`src/rtl/data_mem_arbiter.sv`:
```
// data_mem_arbiter: round-robin sharing of the single data-memory port between
// the core LSU (m0) and the DMA/debug master (m1). One access is in flight at
// a time; the arbiter waits out the fixed memory read latency and then returns
// a one-cycle completion pulse with read data to the winner only.
module data_mem_arbiter #(
    parameter int MEM_LAT = 1
) (
    input  logic        clk_i,
    input  logic        arstn_i,
    input  logic        m0_req_i,
    input  logic        m0_we_i,
    input  logic [3:0]  m0_be_i,
    input  logic [31:0] m0_addr_i,
    input  logic [31:0] m0_wdata_i,
    output logic        m0_gnt_o,
    output logic        m0_rvalid_o,
    output logic [31:0] m0_rdata_o,
    input  logic        m1_req_i,
    input  logic        m1_we_i,
    input  logic [3:0]  m1_be_i,
    input  logic [31:0] m1_addr_i,
    input  logic [31:0] m1_wdata_i,
    output logic        m1_gnt_o,
    output logic        m1_rvalid_o,
    output logic [31:0] m1_rdata_o,
    output logic        mem_req_o,
    output logic        mem_we_o,
    output logic [3:0]  mem_be_o,
    output logic [31:0] mem_addr_o,
    output logic [31:0] mem_wdata_o,
    input  logic [31:0] mem_rdata_i
);

    localparam logic [1:0] ST_IDLE  = 2'd0;
    localparam logic [1:0] ST_ISSUE = 2'd1;
    localparam logic [1:0] ST_WAIT  = 2'd2;
    localparam logic [1:0] ST_RESP  = 2'd3;

    // Latency counter is 3 bits wide, enough for the 1..7 legal range.
    localparam logic [2:0] LAT = 3'(MEM_LAT);

    logic [1:0]  state_q, state_d;
    logic        rr_q, rr_d;
    logic        win_q, win_d;
    logic        we_q, we_d;
    logic [3:0]  be_q, be_d;
    logic [31:0] addr_q, addr_d;
    logic [31:0] wdata_q, wdata_d;
    logic [2:0]  cnt_q, cnt_d;
    logic [31:0] rdata_q, rdata_d;
    logic        pick;
    logic        issue;
    logic        resp;

    // Winner selection: a lone requester wins, a tie is broken by rr_q.
    always_comb begin
        pick = m1_req_i;
        if (m0_req_i && m1_req_i) begin
            pick = rr_q;
        end
    end

    // Next-state logic for the IDLE -> ISSUE -> WAIT -> RESP sequence.
    always_comb begin
        state_d = state_q;
        rr_d    = rr_q;
        win_d   = win_q;
        we_d    = we_q;
        be_d    = be_q;
        addr_d  = addr_q;
        wdata_d = wdata_q;
        cnt_d   = cnt_q;
        rdata_d = rdata_q;
        case (state_q)
            ST_IDLE: begin
                // Requester inputs are only looked at here; the access is
                // captured so later changes on the request side are ignored.
                if (m0_req_i || m1_req_i) begin
                    win_d   = pick;
                    we_d    = pick ? m1_we_i    : m0_we_i;
                    be_d    = pick ? m1_be_i    : m0_be_i;
                    addr_d  = pick ? m1_addr_i  : m0_addr_i;
                    wdata_d = pick ? m1_wdata_i : m0_wdata_i;
                    state_d = ST_ISSUE;
                end
            end
            ST_ISSUE: begin
                cnt_d   = 3'd1;
                rr_d    = ~win_q;
                state_d = ST_WAIT;
            end
            ST_WAIT: begin
                if (cnt_q == LAT) begin
                    rdata_d = we_q ? 32'd0 : mem_rdata_i;
                    state_d = ST_RESP;
                end else begin
                    cnt_d = cnt_q + 3'd1;
                end
            end
            default: begin
                state_d = ST_IDLE;
            end
        endcase
    end

    // State and captured-access registers; reset drops any in-flight access.
    always_ff @(posedge clk_i or negedge arstn_i) begin
        if (!arstn_i) begin
            state_q <= ST_IDLE;
            rr_q    <= 1'b0;
            win_q   <= 1'b0;
            we_q    <= 1'b0;
            be_q    <= 4'd0;
            addr_q  <= 32'd0;
            wdata_q <= 32'd0;
            cnt_q   <= 3'd0;
            rdata_q <= 32'd0;
        end else begin
            state_q <= state_d;
            rr_q    <= rr_d;
            win_q   <= win_d;
            we_q    <= we_d;
            be_q    <= be_d;
            addr_q  <= addr_d;
            wdata_q <= wdata_d;
            cnt_q   <= cnt_d;
            rdata_q <= rdata_d;
        end
    end

    assign issue = (state_q == ST_ISSUE);
    assign resp  = (state_q == ST_RESP);

    // Address, byte enables and write data simply hold after the strobe.
    assign mem_req_o   = issue;
    assign mem_we_o    = issue & we_q;
    assign mem_be_o    = be_q;
    assign mem_addr_o  = addr_q;
    assign mem_wdata_o = wdata_q;

    assign m0_gnt_o    = issue & ~win_q;
    assign m1_gnt_o    = issue &  win_q;
    assign m0_rvalid_o = resp  & ~win_q;
    assign m1_rvalid_o = resp  &  win_q;
    // The non-winner never sees another requester's data.
    assign m0_rdata_o  = m0_rvalid_o ? rdata_q : 32'd0;
    assign m1_rdata_o  = m1_rvalid_o ? rdata_q : 32'd0;

endmodule

```
`config.mk`:
```
export PLATFORM = ihp-sg13g2
export DESIGN_NAME = data_mem_arbiter
export DESIGN_NICKNAME = d
export VERILOG_FILES = /design/src/rtl/data_mem_arbiter.sv
export SDC_FILE = /design/constraint.sdc
export NUM_CORES = 1
export LEC_CHECK = 0
export ABC_AREA = 1
export BUFFER_PORTS_ARGS = -buffer_cell sg13g2_buf_2
export CORE_MARGIN = 24
export CORE_UTILIZATION = 31
export CTS_BUF_LIST = sg13g2_buf_2
export DETAILED_ROUTE_END_ITERATION = 16
export PLACE_DENSITY_LB_ADDON = 0.08
export SYNTH_ARGS = -nofsm -noshare
export SYNTH_HDL_FRONTEND = slang
export SYNTH_SLANG_ARGS = --single-unit
```
`constraint.sdc`:
```
create_clock -name clk_i -period 1.1 [get_ports clk_i]
set_input_delay 0.165 -clock clk_i [delete_from_list [all_inputs] [get_ports clk_i]]
set_output_delay 0.165 -clock clk_i [all_outputs]
set_load 0.005 [all_outputs]
```
`ihp-sg13g2_excerpts/config.mk`:
```
# From ihp-sg13g2/config.mk (excerpt)
# The design's config.mk overrides what is set with ?=.
export DONT_USE_CELLS += \
sg13g2_lgcp_1 \
sg13g2_sighold \
sg13g2_slgcp_1 \
sg13g2_dfrbp_2
export IO_PLACER_V ?= Metal2
export IO_PLACER_H ?= Metal3
export CORE_MARGIN ?= 17.5
export PLACE_DENSITY ?= 0.65
export MIN_ROUTING_LAYER    ?= Metal2
export MAX_ROUTING_LAYER    ?= Metal5
```
`ihp-sg13g2_excerpts/tech.lef`:
```
# From ihp-sg13g2/lef/sg13g2_tech.lef (excerpt)
LAYER Metal1
  TYPE ROUTING ;
  DIRECTION HORIZONTAL ;
  PITCH 0.42 ;
  WIDTH 0.16 ;
END Metal1
LAYER Metal2
  TYPE ROUTING ;
  DIRECTION VERTICAL ;
  PITCH 0.48 ;
  WIDTH 0.20 ;
END Metal2
LAYER Metal3
  TYPE ROUTING ;
  DIRECTION HORIZONTAL ;
  PITCH 0.42 ;
  WIDTH 0.20 ;
END Metal3
LAYER Metal4
  TYPE ROUTING ;
  DIRECTION VERTICAL ;
  PITCH 0.48 ;
  WIDTH 0.20 ;
END Metal4
LAYER Metal5
  TYPE ROUTING ;
  DIRECTION HORIZONTAL ;
  PITCH 0.42 ;
  WIDTH 0.20 ;
END Metal5
# From ihp-sg13g2/lef/sg13g2_stdcell.lef (excerpt)
SITE CoreSite
  CLASS CORE ;
  SIZE 0.48 BY 3.78 ;
END CoreSite
```
`ihp-sg13g2_excerpts/setRC.tcl`:
```
# From ihp-sg13g2/setRC.tcl (excerpt)
# kohm/um and pF/um, for estimates until the routed wires are extracted.
set_layer_rc -layer Metal2 -resistance 2.53519E-03 -capacitance 1.69121E-04
set_layer_rc -layer Metal3 -resistance 1.54329E-03 -capacitance 1.82832E-04
set_layer_rc -layer Metal4 -resistance 6.31424E-04 -capacitance 1.66454E-04
set_layer_rc -layer Metal5 -resistance 6.84051E-04 -capacitance 8.57431E-05
set_wire_rc -signal -resistance 2.07259E-03 -capacitance 1.73072E-04
set_wire_rc -clock -resistance 2.48603E-03 -capacitance 1.44812E-04
```
`ihp-sg13g2_excerpts/cells.lib`:
```
/* Excerpt of the cell library that the flow read, with its values unchanged. It holds, for a
   selection of cell families, the type with the most total area after synthesis of run 1. Some
   cells of the worst setup path after synthesis of run 1 are included. Some of that path's arcs
   have their delay table, in full. The other tables are samples, cut to their first index points.
   Other cells, attributes and tables are omitted. */
/* ihp-sg13g2/lib/sg13g2_stdcell_typ_1p20V_25C.lib */
library (sg13g2_stdcell_typ_1p20V_25C) {
  delay_model : table_lookup;
  capacitive_load_unit (1,pf);
  leakage_power_unit : "1pW";
  time_unit : "1ns";
  voltage_unit : "1V";
  nom_temperature : 25;
  nom_voltage : 1.2;
  operating_conditions (sg13g2_stdcell_typ_1p20V_25C) {
    process : 1;
    temperature : 25;
    voltage : 1.2;
  }
  power_lut_template (POWER_7x7ds1) {
    variable_1 : input_transition_time;
    variable_2 : total_output_net_capacitance;
  }
  lu_table_template (TIMING_DELAY_7x7ds1) {
    variable_1 : input_net_transition;
    variable_2 : total_output_net_capacitance;
  }
  power_lut_template (passive_POWER_7x1ds1) {
    variable_1 : input_transition_time;
  }
  cell (sg13g2_buf_16) {
    area : 45.36;
    pin (X) {
      direction : "output";
      function : "A";
      max_capacitance : 4.8;
      timing () {
        related_pin : "A";
        timing_sense : positive_unate;
        timing_type : combinational;
        cell_fall (TIMING_DELAY_7x7ds1) {
          index_1 ("0.0186, 0.0966, 0.174, 0.3294, 0.6408, 1.263, 2.5074");
          index_2 ("0.001, 0.3744, 0.624, 1.0368, 1.728, 2.88, 4.8");
          values ( \
            "0.0631229, 0.12956, 0.165312, 0.223308, 0.320019, 0.480939, 0.749005", \
            "0.100157, 0.167888, 0.203552, 0.261638, 0.358405, 0.519348, 0.78702", \
            "0.124746, 0.194519, 0.230303, 0.288416, 0.385101, 0.546034, 0.813954", \
            "0.160312, 0.234926, 0.270804, 0.328902, 0.425571, 0.586231, 0.854067", \
            "0.208986, 0.292811, 0.329244, 0.386726, 0.482565, 0.643289, 0.910704", \
            "0.26891, 0.367907, 0.406347, 0.464199, 0.560185, 0.719694, 0.985989", \
            "0.346639, 0.465055, 0.50836, 0.569306, 0.66554, 0.826143, 1.0922" \
          );
        }
      }
    }
    pin (A) {
      direction : "input";
      capacitance : 0.0170499;
    }
  }
  cell (sg13g2_dfrbpq_1) {
    area : 48.9888;
    cell_leakage_power : 510.516;
    pin (Q) {
      direction : "output";
      function : "IQ";
      max_capacitance : 0.3;
    }
    pin (CLK) {
      direction : "input";
      capacitance : 0.00276968;
      internal_power () {
        rise_power (passive_POWER_7x1ds1) {
          index_1 ("0.0186, 0.0966, 0.174");
          values ( \
            "0.0110468, 0.0106605, 0.0106869" \
          );
        }
      }
    }
    pin (D) {
      direction : "input";
      capacitance : 0.00141962;
    }
    pin (RESET_B) {
      direction : "input";
      capacitance : 0.00508666;
    }
    ff (IQ,IQN) {
      clear : "RESET_B'";
      clocked_on : "CLK";
      next_state : "D";
    }
  }
  cell (sg13g2_inv_1) {
    area : 5.4432;
    cell_leakage_power : 63.0032;
    pin (Y) {
      direction : "output";
      function : "!(A)";
      max_capacitance : 0.3;
    }
    pin (A) {
      direction : "input";
      capacitance : 0.00286745;
    }
  }
  cell (sg13g2_inv_4) {
    area : 10.8864;
    pin (Y) {
      direction : "output";
      function : "!(A)";
      max_capacitance : 1.2;
      timing () {
        related_pin : "A";
        timing_sense : negative_unate;
        timing_type : combinational;
        cell_rise (TIMING_DELAY_7x7ds1) {
          index_1 ("0.0186, 0.0966, 0.174, 0.3294, 0.6408, 1.263, 2.5074");
          index_2 ("0.001, 0.0936, 0.156, 0.2592, 0.432, 0.72, 1.2");
          values ( \
            "0.01671, 0.0844096, 0.127816, 0.19952, 0.319393, 0.519524, 0.852236", \
            "0.031066, 0.126824, 0.17191, 0.243966, 0.363921, 0.563875, 0.897199", \
            "0.0379709, 0.16034, 0.210845, 0.285806, 0.406411, 0.6062, 0.939507", \
            "0.0459545, 0.212193, 0.275806, 0.363018, 0.491678, 0.694287, 1.02737", \
            "0.0547583, 0.287164, 0.373185, 0.487323, 0.642389, 0.864387, 1.20605", \
            "0.0626853, 0.384039, 0.507319, 0.662527, 0.868879, 1.14411, 1.53181", \
            "0.0663318, 0.503964, 0.678712, 0.903827, 1.19042, 1.56368, 2.05668" \
          );
        }
      }
    }
    pin (A) {
      direction : "input";
      capacitance : 0.0112211;
    }
  }
  cell (sg13g2_nand2_1) {
    area : 7.2576;
    cell_leakage_power : 81.2456;
    pin (Y) {
      direction : "output";
      function : "!(A*B)";
      max_capacitance : 0.3;
      internal_power () {
        related_pin : "B";
        rise_power (POWER_7x7ds1) {
          index_1 ("0.0186, 0.0966, 0.174");
          index_2 ("0.001, 0.0234, 0.039");
          values ( \
            "0.00191815, 0.00206323, 0.00203896", \
            "0.00176814, 0.00192937, 0.00193448", \
            "0.00188254, 0.00186873, 0.00190522" \
          );
        }
      }
    }
    pin (A) {
      direction : "input";
      capacitance : 0.00288593;
    }
    pin (B) {
      direction : "input";
      capacitance : 0.00297812;
    }
  }
  cell (sg13g2_nand3_1) {
    area : 9.072;
    pin (Y) {
      direction : "output";
      function : "!(A*B*C)";
      max_capacitance : 0.3;
      timing () {
        related_pin : "A";
        timing_sense : negative_unate;
        timing_type : combinational;
        cell_fall (TIMING_DELAY_7x7ds1) {
          index_1 ("0.0186, 0.0966, 0.174, 0.3294, 0.6408, 1.263, 2.5074");
          index_2 ("0.001, 0.0234, 0.039, 0.0648, 0.108, 0.18, 0.3");
          values ( \
            "0.0439296, 0.180243, 0.273306, 0.426913, 0.684112, 1.11264, 1.82685", \
            "0.0694206, 0.217081, 0.310674, 0.464647, 0.722055, 1.15111, 1.86538", \
            "0.0856332, 0.252329, 0.347774, 0.502035, 0.759518, 1.18809, 1.90242", \
            "0.108146, 0.311207, 0.416124, 0.575859, 0.834069, 1.2623, 1.97746", \
            "0.140848, 0.401689, 0.527262, 0.708536, 0.98259, 1.41476, 2.12781", \
            "0.187646, 0.531913, 0.692326, 0.915855, 1.23504, 1.70455, 2.43509", \
            "0.254861, 0.712685, 0.926169, 1.21319, 1.61689, 2.17871, 2.99382" \
          );
        }
      }
    }
    pin (A) {
      direction : "input";
      capacitance : 0.00287977;
    }
    pin (B) {
      direction : "input";
      capacitance : 0.00300949;
    }
    pin (C) {
      direction : "input";
      capacitance : 0.00297917;
    }
  }
}
```
=== Word-level counts from Yosys, hierarchy flattened ===
Index checks and enable logic that the tools add are counted.
W data, S select, Z words.

* Input port bits: 174
* Logic and storage cells: 44
* Output and inout port bits: 138
* Register bits: 108

* Muxes and demuxes: 13
* Reductions and logical operators: 8
* Bitwise gates (word level): 6
* Add/subtract/negate cells: 1
* Eq/ne operators: 7

{| class="wikitable"
|+ Operator list
! kind !! count
|-
| $mux W32 || 5
|-
| $reduce_and A2 Y1 || 4
|-
| $ne A2 B2 Y1 const B || 3
|-
| $pmux W2 S3 || 1
|-
| $pmux W3 S2 || 1
|-
| $and A1 B1 Y1 || 5
|-
| $eq A2 B2 Y1 const B || 2
|-
| $mux W2 || 2
|-
| $mux W4 || 1
|-
| $add A3 B1 Y3 const B || 1
|-
| $eq A3 B1 Y1 const B || 1
|-
| $mux W3 || 1
|-
| $eq A2 B1 Y1 const B || 1
|-
| $logic_not A2 Y1 || 1
|-
| $mux W1 || 2
|-
| $reduce_bool A2 Y1 || 1
|-
| $logic_and A1 B1 Y1 || 1
|-
| $logic_or A1 B1 Y1 || 1
|-
| $not A1 Y1 || 1
|}

=== Longest topological paths before layout ===
Gate-level depths: netlist of run 1.

* Depth in word-level cells: 3
* Depth in mapped cells: 9
* Depth with buffers taken out: 6

=== Least setup slack after synthesis of run 1 ===
No wires, ideal clock.

* Kind: reg-to-reg
* Start point: register state_q[1]
* End point: register rdata_q[10]
* Cell stages (with the launch flop): 8
* Setup time: 0.127 ns
* Data arrival time: 0.699 ns
* Slack: 0.274 ns
* Buffers on the path: 3
* Clock period less this slack: 0.826 ns
* Required time: 0.973 ns
* Cell sequence: dfrbpq_1 -> nand2_2 -> inv_4 -> nand3_1 -> buf_4 -> buf_16 -> buf_16 -> o21ai_1

* Word-level cells in the longest chain between the ends: 2

{| class="wikitable"
|+ RTL lines
! element !! line !! source
|-
| from (decl) || 42 || <nowiki>logic [1:0] state_q, state_d;</nowiki>
|-
| from (signal assigned) || 119 || <nowiki>state_q <= state_d;</nowiki>
|-
| $eq A2 B2 Y1 || 74 || <nowiki>case (state_q)</nowiki>
|-
| $reduce_and A2 Y1 (no source line) || n/a ||
|-
| to (signal assigned) || 127 || <nowiki>rdata_q <= rdata_d;</nowiki>
|-
| to (decl) || 50 || <nowiki>logic [31:0] rdata_q, rdata_d;</nowiki>
|}

Every way passes these cells.
A chain may end at the register's enable or synchronous reset.

=== Worst setup path after layout of run 1 ===
* Start point: register state_q[0]
* End point: output port m0_rdata_o[19]

* Word-level cells in the longest chain between the ends: 3

{| class="wikitable"
|+ RTL lines
! element !! line !! source
|-
| $eq A2 B2 Y1 || 132 || <nowiki>assign resp = (state_q == ST_RESP);</nowiki>
|-
| $and A1 B1 Y1 || 143 || <nowiki>assign m0_rvalid_o = resp & ~win_q;</nowiki>
|-
| $mux W32 || 146 || <nowiki>assign m0_rdata_o = m0_rvalid_o ? rdata_q : 32'd0;</nowiki>
|-
| to (decl) || 17 || <nowiki>output logic [31:0] m0_rdata_o,</nowiki>
|}

Every way passes these cells.

=== Cells and area after synthesis of run 1, for the excerpt's cell types ===
{| class="wikitable"
|+ Cells by type
! cell type !! count !! area (um^2)
|-
| dfrbpq_1 || 108 || 5290.8
|-
| nand2_1 || 282 || 2046.6
|-
| nand3_1 || 140 || 1270.1
|-
| inv_1 || 176 || 958.0
|-
| buf_16 || 4 || 181.4
|-
| inv_4 || 3 || 32.7
|-
| types not in the excerpt (12) || 170 || 1683.8
|-
| all cells || 883 || 11463.4
|}

=== Worst setup path after synthesis of run 1, arc by arc ===
No wires, ideal clock.

* Kind: reg-to-reg
* Launch clock arrival: 0.0000 ns

{| class="wikitable"
|+ Arcs
! cell type !! arc !! transitions !! input transition (ns) !! fanout !! load (pF) !! arc delay (ns) !! output arrival (ns)
|-
| dfrbpq_1 || CLK->Q || rise->rise || 0.0000 || 4 || 0.0150 || 0.1880 || 0.1880
|-
| nand2_2 || B->Y || rise->fall || 0.0708 || 3 || 0.0167 || 0.0867 || 0.2747
|-
| inv_4 || A->Y || fall->rise || 0.0651 || 4 || 0.0126 || 0.0359 || 0.3106
|-
| nand3_1 || A->Y || rise->fall || 0.0288 || 1 || 0.0036 || 0.0629 || 0.3735
|-
| buf_4 || A->X || fall->fall || 0.0596 || 2 || 0.0203 || 0.0956 || 0.4691
|-
| buf_16 || A->X || fall->fall || 0.0317 || 10 || 0.0814 || 0.0837 || 0.5528
|-
| buf_16 || A->X || fall->fall || 0.0314 || 10 || 0.0328 || 0.0749 || 0.6277
|-
| o21ai_1 || A1->Y || fall->rise || 0.0226 || 1 || 0.0014 || 0.0712 || 0.6988
|}

* Data arrival time: 0.6988 ns
* Required time: 0.9726 ns
* Slack: 0.2738 ns

==> out/qor.yml, run 1 <==
status: "finished, violations left"
violations: "max-fanout violations, negative setup slack"
clk_pin_slew_ns: 0.09
tightest_slew_ns: 0.237
max_cap_violations: 0
critPathMaxStageDelay_ns: 0.22
clkPwrFrac: 0.070
path_cells: "nand2_2 -> nor2_2 -> inv_4 -> buf_16 -> nor2_2 -> buf_2"
pre_cts_ws_ns: -0.0790
synth_flop_cell: "dfrbpq_1"
syn_area_sq_um: 11500
worst-setup-path-type: "flop to primary output"
grt_max_degree: 17
hold_ws_ns: 0.0490
coreArea_sq_um: 36300
power_density_nw_per_um2: 966
nets: 1555
leakagePower_nw: 1290
drcViolationCount: 0
syn_avg_cell_area_sq_um: 13.0
crit_family: "buffers and inverters"
switchingPower_w: 0.00496
grt_usage: 0.0803
postLayoutSetupSlackWorst_ns: -0.179
syn2layout_area_growth_pct: 51.4
drive_gt1_frac: 0.365
start_kind: "flop"
root_buffer: "buf_2"
utilization: 0.478
avgViaCountPerCell: 4.94
hp-class: "input pin to flop"
ant_nets: 0
worstPathArrival_ns: 1.11
drtPass1Iterations: 4
seqPwrFrac: 0.496
rsz0062_at_grt: "yes"
diodes: 0
synth_cell_types: 18
crit_top_cell: "nor2_2"
grt_remaining_overflow: 0
worst-path-buf-inv: 3
port-buffer-count: 311
io_pins: 312
drv_slew: 0
die_width_um: 240
numCtsBuffers: 17
antenna_found_initial: 0
ir_worst_vdd_uv: 20200
routed_wl_um: 36200
cts_max_level: 4
comb_power_share: 0.433
wl_metal3_um: 16300
post_drt_wl_per_cell_um: 26.2
clk_latency_ns: 0.36
period_minus_slack_ns: 1.28
finalPower_w: 0.0168
grt_pass1_vias: 7307
max-clock-path-buffers: 2
finalHoldViolCount: 0
yosysWarnings: 1
p_int_w: 0.0118
first_iter_violations: 392
path_max_fanout: 8
grt_pass1_wl_um: 52200
p_sw_frac: 0.296
finalSetupViolations: 74
taps: 0
crit_slowest_cell: "dfrbpq_2"
finalCritPeriodShare: 1.16
critPathRequiredTime_ns: 0.94
cp-end-kind: "primary output"
num_vias: 6826
dpl.hpwl_um: 29500
ys_seq_area_frac: 0.462
fmax_mhz: 782
fin_skew_ns: 0.0116
rows: 50
drv_fanout: 1
die_area_sq_um: 57700
place.gp.congestion: 0.601
clock_sinks: 108
fp.dieH_um: 240
relSlewSlack: 0.905
tns_ns: -9.90
initial_core_util: 0.316
cts_tree: "done"
ys_ff_latch: 108
wl_metal2_um: 19300
postSynthCellCount: 883
synth_nets: 1057
route.metal4.wl_um: 621
fillers: 2287
## per-layer routing
metal	track usage	share of wire	vias up
Metal5	0	0	-
Metal4	0	0.017	0
Metal3	0.134	0.45	74
Metal2	0.193	0.53	3033
Metal1	-	-	3719
## flip-flops by register name (all words and copies together), names as in the netlist, 2 cells and up
name / flops
rdata_q: 32
mem_addr_o: 32
mem_be_o: 4
cnt_q: 3
mem_wdata_o: 32
state_q: 2
## placed cells by master (no fill, tap or decap), drive strengths merged
cell,n
nand3,140
nand2b,1
inv,185
nor2,75
nand2,284
buf,473
o21ai,33
dfrbpq,108
nand4,1
a21oi,4
dlygate4sd3,79
## cell usage after synthesis, types with 4 or more instances
master    number  share of area
o21ai_1       33          0.026
inv_1        176          0.084
nor2_1        74          0.047
dfrbpq_1     108           0.46
buf_2         13          0.010
buf_16         4          0.016
nand2_1      282           0.18
buf_1          8         0.0051
buf_4         18          0.023
nand3_1      140           0.11
buf_8         13          0.027
a21oi_1        4         0.0032
## area by class of cell
class | instances | area, sq um | share of cell area
Clock buffer | 17 | 154 | 0.00889
Clock inverter | 4 | 21.8 | 0.00125
Inverter | 181 | 1030 | 0.0594
Multi-Input combinational cell | 538 | 4510 | 0.260
Sequential cell | 108 | 5300 | 0.305
Timing Repair Buffer | 535 | 6340 | 0.365
## cell families after synthesis
group / Yosys count / synth area share
AO/OA/AOI/OAI: 37 / 0.0293
buffers and inverters: 237 / 0.168
flip-flops: 108 / 0.462
AND/OR/NAND/NOR: 501 / 0.341
## power by group through the flow
stage	Sequential (W)	Clock (W)	Combinational (W)
after floorplan	0.00834	0	0.00326
after global placement	0.00847	0	0.00560
after detailed placement	0.00846	0	0.00562
after CTS	0.00833	0.00125	0.00657
after global routing	0.00845	0.00139	0.00806
final	0.00832	0.00118	0.00726
## per-stage QoR
stage,cell area (sq um),std cells
6_report,17400,1383
2_1_floorplan,11500,883
3_5_place_dp,14600,1255
3_3_place_gp,14600,1254
5_1_grt,17400,1383
4_1_cts,16200,1343
## final timing paths
path                                        startpoint                    endpoint  slack (ns)  cells past startpoint
worst max-delay path            state_q[0]$_DFFE_PN0P_              m0_rdata_o[19]       -0.18                      6
worst min-delay path                     m0_addr_i[11]  mem_addr_o[11]$_DFFE_PN0P_        0.05                      5
worst max register to register  state_q[1]$_DFFE_PN0P_   mem_addr_o[0]$_DFFE_PN0P_       -0.03                     11
worst min register to register    cnt_q[2]$_DFFE_PN0P_        cnt_q[2]$_DFFE_PN0P_        0.30                      1
max in group asynchronous                      arstn_i  mem_addr_o[15]$_DFFE_PN0P_        0.30                      4
min in group asynchronous                      arstn_i     rdata_q[18]$_DFFE_PN0P_        0.39                      2
## tightest hold or removal path, stage by stage
cell,delay (ns)
buf_2,0.06
inv_1,0.03
nand2_1,0.05
nand3_1,0.05
nand2_1,0.04
## timing repair
item,in CTS,in global routing
setup buffers,26,9
setup endpoints to repair,110,158
hold buffers,41,38
resized for setup,116,61
hold endpoints to repair,43,38
pin swaps,16,36
(Power assumes the default switching activity.)
==> inputs of run 2 (changes only) <==
==> constraint.sdc (replaced) <==
create_clock -name clk_i -period 1.1 [get_ports clk_i]
set_input_delay 0.055 -clock clk_i [delete_from_list [all_inputs] [get_ports clk_i]]
set_output_delay 0.055 -clock clk_i [all_outputs]
set_load 0.005 [all_outputs]
==> run 2 against run 1 <==
Critical path type unchanged. Power decreased by 5.8%. Routed wire length rose by 6.5%. Largest power group unchanged. Register-to-register slack better by 0.05 ns. Sequential share of layout area fell by 0.78 points. Die area unchanged. The flow still finishes with violations (max-fanout violations, negative setup slack). Clock skew grew 0.0041 ns. Global-route usage increased by 0.70 points. Maximum frequency increased by 9.8%. Clock power hardly changed. Design area grew 2.6%. First-iteration DRC count is 3.3% lower.
==> out/qor.yml, run 2 (synthesis gave the netlist of run 1 again) <==
status: "finished, violations left"
violations: "max-fanout violations, negative setup slack"
pre_cts_ws_ns: 0.0246
io_pins: 312
leakagePower_nw: 1270
postLayoutSetupSlackWorst_ns: -0.0645
grt_usage: 0.0873
num_vias: 7234
fp.dieH_um: 240
dpl.hpwl_um: 29600
path_cells: "nand2_2 -> nor2_2 -> inv_4 -> buf_4 -> nor2_1 -> buf_2"
period_minus_slack_ns: 1.16
critPathLaunch: "state_q[1]$_DFFE_PN0P_"
port-buffer-count: 311
hold_ws_ns: 0.0541
syn2layout_area_growth_pct: 55.3
drv_fanout: 1
grt_pass1_wl_um: 56400
cts_tree: "done"
post_drt_wl_per_cell_um: 26.4
die_area_sq_um: 57700
whs_endpoint: "win_q$_DFFE_PN0P_"
diodes: 0
layout_common_cells: "buf_2 (359), nand2_1 (280), inv_1 (177), dlygate4sd3_1 (170), nand3_1 (140)"
cp-end-kind: "primary output"
grt_pass1_vias: 7655
clock_sinks: 108
hp-class: "input pin to flop"
die_width_um: 240
clk_latency_ns: 0.37
start_kind: "flop"
whs_path_depth: 5
crit-reg2reg-launch: "state_q[1]$_DFFE_PN0P_"
ir_worst_vdd_uv: 39500
rsz0062_at_grt: "yes"
cts_max_level: 4
grt_remaining_overflow: 0
root_buffer: "buf_2"
power_density_nw_per_um2: 886
numCtsBuffers: 17
drive_gt1_frac: 0.298
first_iter_violations: 379
finalSetupViolations: 62
max-clock-path-buffers: 2
layout_commonest_cell: "buf_2"
fmax_mhz: 859
drv_slew: 0
worst-setup-path-type: "flop to primary output"
critPathMaxStageDelay_ns: 0.22
routed_wl_um: 38600
path_max_fanout: 8
placed_cells: 1252
rows: 50
reg2reg_slack_ns: 0.02
fillers: 2224
relSlewSlack: 0.897
r2r_cells: 8
antenna_found_initial: 0
drtPass1Iterations: 5
place.gp.congestion: 0.593
max_cap_violations: 0
worstPathArrival_ns: 1.11
avgViaCountPerCell: 4.95
grt_max_degree: 17
finalNonFillerCells: 1460
rr_endpoint: "rdata_q[22]$_DFFE_PN0P_"
coreArea_sq_um: 36300
hold_start: "m0_req_i"
taps: 0
fin_skew_ns: 0.0157
nets: 1632
finalCritPeriodShare: 1.06
tightest_slew_ns: 0.259
drcViolationCount: 0
initial_core_util: 0.316
finalHoldViolCount: 0
clk_pin_slew_ns: 0.09
place_area_sq_um: 14400
critPathRequiredTime_ns: 1.04
crit_slowest_cell: "dfrbpq_2"
ant_nets: 0
finalInstanceArea_sq_um: 17800
run 2: cell types whose count changed in the layout (fill, tap and decap cells not counted), moves of 3 or more:
cell,previous run,this run
buf_2,356,359
buf_1,56,63
buf_4,12,25
buf_16,11,0
buf_8,38,12
nor2_2,71,24
dlygate4sd3_1,79,170
nor2_1,4,51
run 2: how the worst max path moves through the flow:
stage | to | slack [ns] | depth (start not counted)
final | m0_rdata_o[8] | -0.06 | 6
after CTS | m1_rdata_o[18] | -0.09 | 6
after global placement | mem_addr_o[22]$_DFFE_PN0P_ | 0.11 | 7
after global routing | m0_rdata_o[10] | -0.21 | 6
after floorplan | rdata_q[10]$_DFFE_PN0P_ | 0.27 | 7
after detailed placement | mem_wdata_o[10]$_DFFE_PN0P_ | 0.02 | 8
run 2: what timing repair did:
item,CTS,global route
gates resized for setup,39,40
setup buffers,10,12
endpoints found under the hold margin,101,0
pin swaps,5,19
endpoints found under the setup margin,67,169
hold buffers,170,0
run 2: through the flow:
stage	utilization	setup TNS (ns)	power, W
finish	0.491	-2.15	0.0158
detailed placement	0.397	0	0.0140
global route	0.491	-14.18	0.0169
CTS	0.484	-5.76	0.0157
global placement	0.397	0	0.0140
floorplan	-	0	0.0116
run 2: area by class of cell:
type                    instances  area [sq um]  share of cell area
multi-input cells             538          4330               0.243
inverters                     181          1020              0.0574
flip-flops and latches        108          5300               0.297
clock inverters                 4          21.8             0.00122
clock buffers                  17           154             0.00866
repair buffers                612          6980               0.392
run 2: where the power goes:
| part | total (W) | internal [W] | switching (W) |
|---|---|---|---|
| combinational | 0.00629 | 0.00302 | 0.00327 |
| sequential | 0.00833 | 0.00774 | 0.000590 |
| clock | 0.00116 | 0.000315 | 0.000846 |
| total | 0.0158 | 0.0111 | 0.00470 |
run 2: worst max-delay path, delay by kind of cell, from the launching register on:
family	cells	cell delay, ns
simple gates	3	0.24
buf+inv	3	0.27
flops	1	0.22
run 2: layer usage:
metal   routed length, um  up-vias  GRT usage
Metal5                  7        -          0
Metal4                770        2    0.00338
Metal3              16900      109      0.138
Metal2              20900     3265      0.216
Metal1                  -     3858          -
